===== config.mk =====
export PLATFORM = asap7
export DESIGN_NAME = adder_share_arbiter
export DESIGN_NICKNAME = d
export VERILOG_FILES = /design/src/rtl/adder_share_arbiter.sv
export SDC_FILE = /design/constraint.sdc
export NUM_CORES = 1
export LEC_CHECK = 0
export BUFFER_PORTS_ARGS = -buffer_cell BUFx4_ASAP7_75t_R
export CORE_UTILIZATION = 40
export CORNER = BC
export DETAILED_ROUTE_END_ITERATION = 10
export GPL_TIMING_DRIVEN = 0
export PLACE_DENSITY = 0.73
export SLEW_MARGIN = 20
export SYNTH_ARGS = -nofsm -noshare
export SYNTH_HDL_FRONTEND = slang
export SYNTH_SLANG_ARGS = --single-unit

===== constraint.sdc =====
# times in ps, capacitances in fF
create_clock -name clk -period 320 [get_ports clk]
set_input_delay 16 -clock clk [delete_from_list [all_inputs] [get_ports clk]]
set_output_delay 16 -clock clk [all_outputs]
set_load 3 [all_outputs]

===== src/rtl/adder_share_arbiter.sv =====
// adder_share_arbiter
// Shares one 16-bit adder (17-bit sum) between four requesters.
// Sequence per operation: IDLE (arbitrate, latch operands) -> EXEC (add)
// -> RESP (done pulse, count) -> IDLE.
// Configuration macro: RR_FAIRNESS_EN
//   defined   : round-robin arbitration with a 2-bit pointer
//   undefined : fixed priority, lowest set request index wins
// Parameters: SIGNED_INPUT (0 = zero-extend, 1 = sign-extend operands),
//             OP_COUNT_W (width of the completed-operation counter).
//
// Requester handshake: a requester raises req[i] together with its operand
// slices and holds both stable until it sees done with done_id == i, then
// drops req[i] in the cycle after done. Requests and operands are sampled
// only while the FSM is in IDLE; a request still high when the FSM returns
// to IDLE counts as a new request. Dropping req during EXEC or RESP does not
// cancel the operation already granted.

module adder_share_arbiter #(
   parameter int SIGNED_INPUT = 0,
   parameter int OP_COUNT_W   = 16
) (
   input  logic                  clk,
   input  logic                  reset,
   input  logic [3:0]            req,
   input  logic [63:0]           op_a,
   input  logic [63:0]           op_b,
   output logic                  busy,
   output logic                  grant_valid,
   output logic [1:0]            grant_id,
   output logic                  done,
   output logic [1:0]            done_id,
   output logic [16:0]           result,
   output logic [OP_COUNT_W-1:0] op_count,
   output logic [1:0]            fsm_state
);

   typedef enum logic [1:0] {
      IDLE = 2'd0,
      EXEC = 2'd1,
      RESP = 2'd2
   } state_t;

   state_t      state;
   logic [15:0] a_reg;
   logic [15:0] b_reg;
   logic [1:0]  winner;

   // Winner chosen from the live request vector (only used in IDLE)
   logic [1:0]  sel_id;
   logic [15:0] sel_a;
   logic [15:0] sel_b;

   // Extend a 16-bit operand to 17 bits so the sum can never overflow
   function automatic logic [16:0] ext17(input logic [15:0] v);
      if (SIGNED_INPUT != 0) begin
         ext17 = {v[15], v};
      end else begin
         ext17 = {1'b0, v};
      end
   endfunction

`ifdef RR_FAIRNESS_EN
   // Round-robin pointer: the requester that gets first look next time
   logic [1:0] rr_ptr;

   // Round-robin pick: first set request scanning rr_ptr, rr_ptr+1, ... mod 4
   always_comb begin
      logic       found;
      logic [1:0] idx;
      sel_id = 2'd0;
      found  = 1'b0;
      idx    = 2'd0;
      for (int k = 0; k < 4; k++) begin
         idx = rr_ptr + 2'(k);
         if (!found && req[idx]) begin
            sel_id = idx;
            found  = 1'b1;
         end
      end
   end
`else
   // Fixed-priority pick: lowest set request index wins
   always_comb begin
      sel_id = 2'd0;
      for (int k = 3; k >= 0; k--) begin
         if (req[k]) begin
            sel_id = 2'(k);
         end
      end
   end
`endif

   // Operand slices belonging to the selected requester
   always_comb begin
      sel_a = op_a[{sel_id, 4'b0000} +: 16];
      sel_b = op_b[{sel_id, 4'b0000} +: 16];
   end

   // Main controller: state, operand capture, add, and all registered outputs
   always_ff @(posedge clk) begin
      if (reset) begin
         state       <= IDLE;
         a_reg       <= 16'd0;
         b_reg       <= 16'd0;
         winner      <= 2'd0;
         busy        <= 1'b0;
         grant_valid <= 1'b0;
         grant_id    <= 2'd0;
         done        <= 1'b0;
         done_id     <= 2'd0;
         result      <= 17'd0;
         op_count    <= '0;
`ifdef RR_FAIRNESS_EN
         rr_ptr      <= 2'd0;
`endif
      end else begin
         // done is a single-cycle pulse; only the EXEC branch raises it
         done <= 1'b0;
         case (state)
            IDLE: begin
               if (|req) begin
                  a_reg       <= sel_a;
                  b_reg       <= sel_b;
                  winner      <= sel_id;
                  busy        <= 1'b1;
                  grant_valid <= 1'b1;
                  grant_id    <= sel_id;
                  state       <= EXEC;
               end
            end
            EXEC: begin
               result  <= ext17(a_reg) + ext17(b_reg);
               done    <= 1'b1;
               done_id <= winner;
               state   <= RESP;
            end
            RESP: begin
               op_count    <= op_count + OP_COUNT_W'(1);
               busy        <= 1'b0;
               grant_valid <= 1'b0;
               grant_id    <= 2'd0;
`ifdef RR_FAIRNESS_EN
               rr_ptr      <= winner + 2'd1;
`endif
               state       <= IDLE;
            end
            default: begin
               busy        <= 1'b0;
               grant_valid <= 1'b0;
               grant_id    <= 2'd0;
               state       <= IDLE;
            end
         endcase
      end
   end

   assign fsm_state = state;

endmodule


==> results of run 1 <==
-- cell families (layout without fill, tap and decap cells) --
family                     after synthesis  count (layout)  synth area share
and+or+nand+nor                        208             208             0.249
AOI/OAI and AO/OA                      196             196             0.297
buffers and inverters                   97             286            0.0746
DFF                                     75              75             0.290
xor gates and xnor gates                30              30            0.0642
adders and majority gates               14              14            0.0253
-- tightest hold or removal path: cells and delay by family --
kind	cells	cell delay (ps)
compound gates	2	18
buf+inv	2	29
-- layout by cell type (no fill, tap or decap), drive strengths merged, types with 2 or more instances in the layout --
| cell | instances |
|---|---|
| BUF | 233 |
| DFFHQN | 75 |
| AND2 | 72 |
| NAND2 | 57 |
| INV | 53 |
| AO21 | 48 |
| OA211 | 46 |
| OA21 | 44 |
| AO221 | 33 |
| AND3 | 25 |
| OR2 | 19 |
| XOR2 | 15 |
| XNOR2 | 15 |
| MAJ | 13 |
| OR3 | 12 |
| AOI21 | 10 |
| OR4 | 7 |
| NOR2 | 6 |
| OAI21 | 5 |
| OR5 | 4 |
| OA31 | 3 |
| AND4 | 2 |
| AOI211 | 2 |
| NAND3 | 2 |
-- path summary, 6_finish.rpt --
| path | slack, ps | endpoint | start | cells after the start |
|---|---|---|---|---|
| worst max register to register | 81 | result[12] | b_reg[0] | 8 |
| worst min register to register | 40 | op_count[8] | op_count[8] | 1 |
| worst max-delay path | 81 | result[12] | b_reg[0] | 8 |
| worst min-delay path | 4 | result[15] | reset | 4 |
-- synthesized netlist by cell type, types with 2 or more instances --
library cell and count:
OR5x1 4, OR4x1 7, OR3x1 12, NAND3x1 2
NOR2x1 6, AO221x1 33, OR2x2 19, BUFx2 43
AND2x2 71, XNOR2x1 2, AND4x1 2, OA21x2 44
DFFHQNx1 75, OA211x2 46, AOI21x1 10, OAI21x1 5
XOR2x2 15, NAND2x1 57, OA31x2 3, AO21x1 48
INVx1 52, AOI211x1 2, XNOR2x2 13, MAJx2 13
AND3x1 25
-- power groups by stage --
stage / Combinational (W) / Clock [W] / Sequential (W)
finish: 0.000461 / 0.000290 / 0.000443
global route: 0.000480 / 0.000301 / 0.000446
CTS: 0.000461 / 0.000291 / 0.000444
detailed placement: 0.000460 / 0 / 0.000456
global placement: 0.000457 / 0 / 0.000455
floorplan: 0.000344 / 0 / 0.000451
-- what timing repair did --
action / 4_1_cts / 5_1_grt
gates resized for setup: 0 / 0
hold buffers: 2 / 0
setup buffers: 0 / 0
hold endpoints to repair: 4 / 0
-- routing by layer --
layer	global-route usage	part of all wire	up-vias
M3	0.175	0.45	376
M1	-	-	2542
M4	0.0482	0.13	83
M7	0	0	-
M2	0.198	0.37	3217
M6	0	0	0
M5	0.0305	0.043	2
-- metrics by stage --
step	worst slack, ps	instances	utilization
final	80.7	909	0.533
after global placement	86.1	895	0.521
after floorplan	94.2	620	-
after detailed placement	84.3	895	0.521
after global routing	75.0	909	0.533
after CTS	82.8	909	0.533
-- area by class of cell --
cell class | instances | area, um^2 | area share
plain buffers | 44 | 3.28 | 0.0334
clock buffers | 12 | 2.03 | 0.0206
inverters | 53 | 2.35 | 0.0239
multi-input cells | 448 | 47.9 | 0.487
flip-flops and latches | 75 | 21.9 | 0.222
well taps | 100 | 2.92 | 0.0297
repair buffers | 177 | 18.0 | 0.183
==> run metrics, run 1 <==
final weighted congestion in routability-driven placement 0.547; Filler Cells Inserted 980; post-route cell area ~100 um^2; synthesized instance count between 600 and 700; WP data arrival between 200 and 300 ps; share of cells above drive strength 1 0.570; clock share of power 0.243; DRC Markers 0; synthesized flop and latch total between 70 and 80; max FFs per register 17; cell leakage power 65.8 nW; wire length per cell approximately 2.1 um; n_diodes 0; Placement Cell Area about 96 um^2; RSZ-0062 raised after global routing false; most area-hungry cell type in the Yosys netlist DFFHQNx1; Final Max Slew Viols 0; Final nets roughly 940; clk sink count 75; vias between 6000 and 7000; Worst-Skew Late Latency 48 ps; Primary FF master, synth DFFHQNx1; distinct cell type count after synthesis 36; P&R area growth vs syn 30.4%; Die W 15.7 um; area share of the largest cell type after synthesis 0.290; total power 0.00119 W; worst path cell trace NOR2x1 -> FAx1 -> MAJx2 -> MAJx2 -> OA21x2 -> OA21x2 -> OR5x1 -> NAND3x1; worst vdd ir ~0.0030 V; Die H roughly 16 um; Core Region 184 um^2; Worst-path clk slew ~19 ps; Hold WC Path Type in2reg; I/O pin count between 150 and 200; Net Count, Synth roughly 760; status complete, no violations; Post-DRT Antenna Nets 0; part of the power in registers 0.371; Sw Ratio 0.291; setup TNS 0 ps; CP Class reg2reg; grt total ovfl 0; Total GRT Usage 0.0923; worst hold slack ~4.1 ps; total die area about 250 um^2; TritonCTS clock tree done; Max FO, Critical Path 4; M3 routed WL around 860 um; Final Hold Fails 0; max-cap check violation count 0; WL final 1880 um; Logic pwr share 0.386; CTS buffer count 9; Area contributors post-synth DFFHQNx1 (29%), AND2x2 (8.2%), OA211x2 (7.1%), NAND2x1 (6.6%), AO221x1 (6.4%); Bufs on Longest Clock Path 2; clock skew 3.89 ps; CP Launch Type flop; post-synthesis async set-or-reset flop share 0; clk root buf BUFx4; Critical Path Max Stage Delay 49 ps; HPWL after DPL between 1500 and 2000 um; M4 WL post-DR approximately 240 um; largest net degree at the start of global routing 12; Power Dens Cells about 12000 mW/mm^2; slew at the pin closest to its max-slew limit approximately 60 ps; initial core utilization 0.409; Worst slew margin 0.813; Seq/Total Area, Yosys 0.290; crit-path leading delay family adder cells; first-pass GRT wire length between 2000 and 3000 um; Psw 0.000347 W; min cycle time layout 239 ps; drt via density around 7; syn_area_per_cell 0.122 um^2; WP buf/inv 0; Max Clk Rate approximately 4200 MHz; M2 wire length 700 um; vias in the first global route just over 6000; Cell Area, Synth roughly 75 um^2; Slowest-stage cell, CP DFFHQNx1; CTS H-Tree Depth 3; row count 50; First DRT Iteration DRCs ~190; Req. time, crit path about 360 ps; IO buf count about 180; Int Pwr ~0.00085 W; yosys warns 1; drt pass-1 iters 4; setup violators final 0; Top reg by flops result; final worst-path cycle share 0.748; Worst setup EP type flop
Power figures use the tool's default switching activity.
==> run 2: changes to the inputs <==
==> constraint.sdc (replaced) <==
# times in ps, capacitances in fF
create_clock -name clk -period 241 [get_ports clk]
set_input_delay 12.05 -clock clk [delete_from_list [all_inputs] [get_ports clk]]
set_output_delay 12.05 -clock clk [all_outputs]
set_load 3 [all_outputs]
==> run metrics, run 2 (same netlist as run 1, synthesis figures left out) <==
initial core utilization 0.409 (unchanged); IO buf count 175 (unchanged); max-cap check violation count 0 (unchanged); reg2reg start b_reg[0] (unchanged); WL final 1880 um (about the same); WP data arrival 272 ps (was 276 ps); status complete, no violations (unchanged); post-route insts no fill 914 (was 909); vias in the first global route 6052 (unchanged); Hold Startpoint reset (unchanged); slew at the pin closest to its max-slew limit 58.8 ps (was 60.0 ps); Hold WC Path Type in2reg (unchanged); n_diodes 0 (unchanged); drt pass-1 iters 4 (unchanged); P&R area growth vs syn 31.0% (was 30.4%); largest net degree at the start of global routing 12 (unchanged); commonest non-fill, non-tap cell in the layout BUFx4 (unchanged); worst hold slack 11.7 ps (was 4.12 ps); first-pass GRT wire length 2950 um (unchanged); drt via density 6.88 (was 6.84); DRC Markers 0 (unchanged); Die H 15.7 um (unchanged); Final Hold Fails 0 (unchanged); most frequent cells in the layout BUFx4 (184), DFFHQNx1 (75), AND2x2 (71), NAND2x1 (57), INVx1 (52) (unchanged); Total GRT Usage 0.0923 (unchanged); Filler Cells Inserted 982 (was 980); Bufs on Longest Clock Path 2 (unchanged); hold endpoint result[15] (unchanged); setup violators final 0 (unchanged); crit path launch b_reg[0] (unchanged); Core Region 184 um^2 (unchanged); row count 50 (unchanged); Power Dens Cells 16100 mW/mm^2 (was 12100 mW/mm^2); wire length per cell 2.06 um (was 2.07 um); R2R Path End result[12] (unchanged); CP Class reg2reg (unchanged); clk sink count 75 (unchanged); Worst slew margin 0.816 (was 0.813); Final WS setup 6.00 ps (was 80.7 ps); TritonCTS clock tree done (unchanged); Worst-path clk slew 19 ps (about the same); CTS buffer count 9 (unchanged); CTS H-Tree Depth 3 (unchanged); total die area 247 um^2 (unchanged); setup slack, reg-to-reg 6 ps (was 81 ps); clock skew 4.02 ps (was 3.89 ps); Req. time, crit path 278 ps (was 357 ps); I/O pin count 176 (unchanged); final weighted congestion in routability-driven placement 0.547 (unchanged); final worst-path cycle share 0.975 (was 0.748); Worst-Skew Late Latency 48 ps (about the same); final core utilization 0.535 (was 0.533); CP Launch Type flop (unchanged); Hold Crit Depth 5 (was 4); Final Max Slew Viols 0 (unchanged); cell leakage power 66.2 nW (was 65.8 nW); Top reg by flops result (unchanged); Die W 15.7 um (unchanged); share of cells above drive strength 1 0.572 (was 0.570); HPWL after DPL 1610 um (unchanged); post-place setup slack 5.26 ps (was 84.3 ps); FF-to-FF path depth 8 (unchanged); worst vdd ir 0.00403 V (was 0.00303 V); vias 6292 (was 6220); Max FO, Critical Path 4 (unchanged); Max Clk Rate 4260 MHz (was 4180 MHz); First DRT Iteration DRCs 204 (was 189); min cycle time layout 235 ps (was 239 ps); grt total ovfl 0 (unchanged); Worst setup EP type flop (unchanged); clk root buf BUFx4 (unchanged); cell total after placement 895 (unchanged); Post-DRT Antenna Nets 0 (unchanged); Final nets 948 (was 943); max FFs per register 17 (unchanged)
run 2: cell count changes in the layout (fill, tap and decap cells not counted), sizes merged:
cell / delta
BUF: +5
run 2: final cells by class:
class                           count  area [um^2]  share of cell area
Buffer                             44         3.28              0.0332
Clock buffer                       12         2.03              0.0205
Inverter                           53         2.35              0.0238
Multi-Input combinational cell    448         47.9               0.485
Sequential cell                    75         21.9               0.221
Tap cell                          100         2.92              0.0295
Timing Repair Buffer              182         18.4               0.187
run 2: metal layers:
layer | global-route usage | share of wire | wire [um]
M4 | 0.0482 | 0.13 | 242
M5 | 0.0305 | 0.042 | 79
M3 | 0.175 | 0.46 | 862
M7 | 0 | 0 | 0
M2 | 0.198 | 0.37 | 700
M6 | 0 | 0 | 0
run 2: worst max-delay path: stages, from the launching register on:
cell and delay, ps:
DFFHQNx1 48, NOR2x1 16, FAx1 20, MAJx2 25
MAJx2 21, OA21x2 22, OA21x2 22, OR5x1 36
NAND3x1 13
run 2: how the worst max path moves through the flow:
stage | end | slack, ps
final | result[12] | 6
after global routing | result[12] | -0.6
after CTS | result[12] | 4
after detailed placement | result[12] | 5
after global placement | result[12] | 7
after floorplan | result[12] | 15
run 2: power breakdown:
| group | switching (W) | internal, W |
|---|---|---|
| combinational | 0.000251 | 0.000365 |
| sequential | 0.0000520 | 0.000536 |
| clock | 0.000158 | 0.000227 |
run 2: through the flow:
stage          total power, W  cell area (um^2)  setup TNS, ps
6_report              0.00159              98.8              0
3_5_place_dp          0.00122              96.2              0
5_1_grt               0.00163              98.8         -0.614
3_3_place_gp          0.00121              96.2              0
2_1_floorplan         0.00106              75.4              0
4_1_cts               0.00159              98.4              0
run 2: timing repair:
action,in CTS,in global routing
setup endpoints to repair,0,1
resized for setup,0,0
hold buffers,3,0
endpoints found under the hold margin,4,0
setup buffers,0,4
==> run 3: changes to the inputs <==
==> constraint.sdc (replaced) <==
# times in ps, capacitances in fF
create_clock -name clk -period 220 [get_ports clk]
set_input_delay 11 -clock clk [delete_from_list [all_inputs] [get_ports clk]]
set_output_delay 11 -clock clk [all_outputs]
set_load 3 [all_outputs]
==> run metrics, run 3 (same netlist as run 1, synthesis figures left out) <==
grt total ovfl 0 (unchanged); setup violators final 0 (unchanged); max FFs per register 17 (unchanged); min cycle time layout 218 ps (was 235 ps); FF-to-FF path depth 8 (unchanged); final worst-path cycle share 0.989 (was 0.975); Top reg by flops result (unchanged); cell total after placement 895 (unchanged); max-cap check violation count 0 (unchanged); Worst slew margin 0.811 (was 0.816); R2R Path End result[16] (was result[12]); post-route cell area 99.6 um^2 (was 98.8 um^2); drt via density 6.84 (was 6.88); DRC Markers 0 (unchanged); drt pass-1 iters 4 (unchanged); area of the multi-input gates 47.9 um^2 (unchanged); share of cells above drive strength 1 0.581 (was 0.572); CTS H-Tree Depth 3 (unchanged); Die W 15.7 um (unchanged); slew at the pin closest to its max-slew limit 60.4 ps (was 58.8 ps); cell leakage power 67.4 nW (was 66.2 nW); Hold WC Path Type in2reg (unchanged); vias in the first global route 6154 (was 6052); Filler Cells Inserted 956 (was 982); TritonCTS clock tree done (unchanged); first-pass GRT wire length 2970 um (was 2950 um); status complete, no violations (unchanged); Hold Startpoint reset (unchanged); post-place setup slack -15.4 ps (was 5.26 ps); setup slack, reg-to-reg 2 ps (was 6 ps); reg2reg start b_reg[0] (unchanged); Power Dens Cells 17600 mW/mm^2 (was 16100 mW/mm^2); Bufs on Longest Clock Path 2 (unchanged); IO buf count 175 (unchanged); post-route insts no fill 925 (was 914); Final WS setup 2.38 ps (was 6.00 ps); Placement Cell Area 96.2 um^2 (unchanged); clock skew 2.85 ps (was 4.02 ps); most frequent cells in the layout BUFx4 (184), DFFHQNx1 (75), AND2x2 (71), NAND2x1 (57), INVx1 (50) (was BUFx4 (184), DFFHQNx1 (75), AND2x2 (71), NAND2x1 (57), INVx1 (52)); worst vdd ir 0.00479 V (was 0.00403 V); WL final 1880 um (about the same); Die H 15.7 um (unchanged); Final Hold Fails 0 (unchanged); initial core utilization 0.409 (unchanged); largest net degree at the start of global routing 13 (was 12); hold endpoint result[12] (was result[15]); Worst-path clk slew 18 ps (was 19 ps); RSZ-0062 raised after global routing true; total power 0.00176 W (was 0.00159 W); Total GRT Usage 0.0931 (was 0.0923); Post-DRT Antenna Nets 0 (unchanged); Register Area 21.9 um^2 (unchanged); Max FO, Critical Path 4 (unchanged); commonest non-fill, non-tap cell in the layout BUFx4 (unchanged); vias 6328 (was 6292); First DRT Iteration DRCs 136 (was 204); CP Class reg2reg (unchanged); Final Max Slew Viols 0 (unchanged); wire length per cell 2.03 um (was 2.06 um); total die area 247 um^2 (unchanged); clk sink count 75 (unchanged); Worst setup EP type flop (unchanged); Max Clk Rate 4600 MHz (was 4260 MHz); setup TNS 0 ps (unchanged); Req. time, crit path 257 ps (was 278 ps); Final nets 955 (was 948); row count 50 (unchanged); n_diodes 0 (unchanged); Core Region 184 um^2 (unchanged); P&R area growth vs syn 32.1% (was 31.0%); CP Launch Type flop (unchanged); Worst-Skew Late Latency 48 ps (about the same); I/O pin count 176 (unchanged); final weighted congestion in routability-driven placement 0.559 (was 0.547); HPWL after DPL 1580 um (was 1610 um); clk root buf BUFx4 (unchanged); CTS buffer count 9 (unchanged); WP data arrival 255 ps (was 272 ps); Hold Crit Depth 4 (was 5)
[run 3: cell count changes in the layout (fill, tap and decap cells not counted), sizes merged]
cell and delta:
BUF +10, INV +1
[run 3: area by class of cell]
cell class                      count  share of cell area
Sequential cell                    75               0.220
Multi-Input combinational cell    448               0.481
Tap cell                          100              0.0293
Timing Repair Buffer              189               0.191
Inverter                           53              0.0239
Clock inverter                      1             0.00102
Buffer                             44              0.0332
Clock buffer                       15              0.0209
[run 3: worst max path at each step]
stage                     slack (ps)          to  cells past startpoint     start
after floorplan                   -6  result[12]                      8  b_reg[0]
after global placement           -14  result[12]                      8  b_reg[0]
after detailed placement         -15  result[12]                      8  b_reg[0]
after CTS                       -0.3  result[16]                      8  a_reg[0]
after global routing              -2  result[16]                      8  b_reg[0]
final                              2  result[16]                      8  b_reg[0]
[run 3: layer usage]
metal | track usage | part of all wire | vias up | routed length (um)
M1 | - | - | 2568 | -
M2 | 0.200 | 0.38 | 3230 | 704
M3 | 0.173 | 0.44 | 428 | 829
M4 | 0.0474 | 0.13 | 100 | 248
M5 | 0.0372 | 0.050 | 2 | 94
M6 | 0 | 0 | 0 | 0
M7 | 0 | 0 | - | 0
[run 3: what timing repair did]
item / CTS / global route
hold buffers: 2 / 0
setup buffers: 11 / 1
resized for setup: 2 / 2
endpoints found under the hold margin: 4 / 0
endpoints found under the setup margin: 8 / 22
pin swaps: 10 / 4
[run 3: stage by stage]
stage                     hold slack (ps)   util
final                                5.24  0.540
after detailed placement             30.5  0.521
after global routing                 3.70  0.540
after floorplan                      7.40      -
after global placement               30.4  0.521
after CTS                            4.24  0.539
[run 3: critical path, cell delays in order, from the launching register on]
cell      delay (ps)
DFFHQNx1          42
NOR2x1            14
FAx1              19
MAJx2             24
MAJx2             21
OA21x2            21
OR4x1             33
AO21x1            19
AOI221x1          11
[run 3: where the power goes]
part / internal [W] / total, W / switching (W)
Sequential: 0.000587 / 0.000643 / 0.0000560
Clock: 0.000245 / 0.000431 / 0.000187
Combinational: 0.000404 / 0.000681 / 0.000277
Total: 0.00124 / 0.00176 / 0.000520
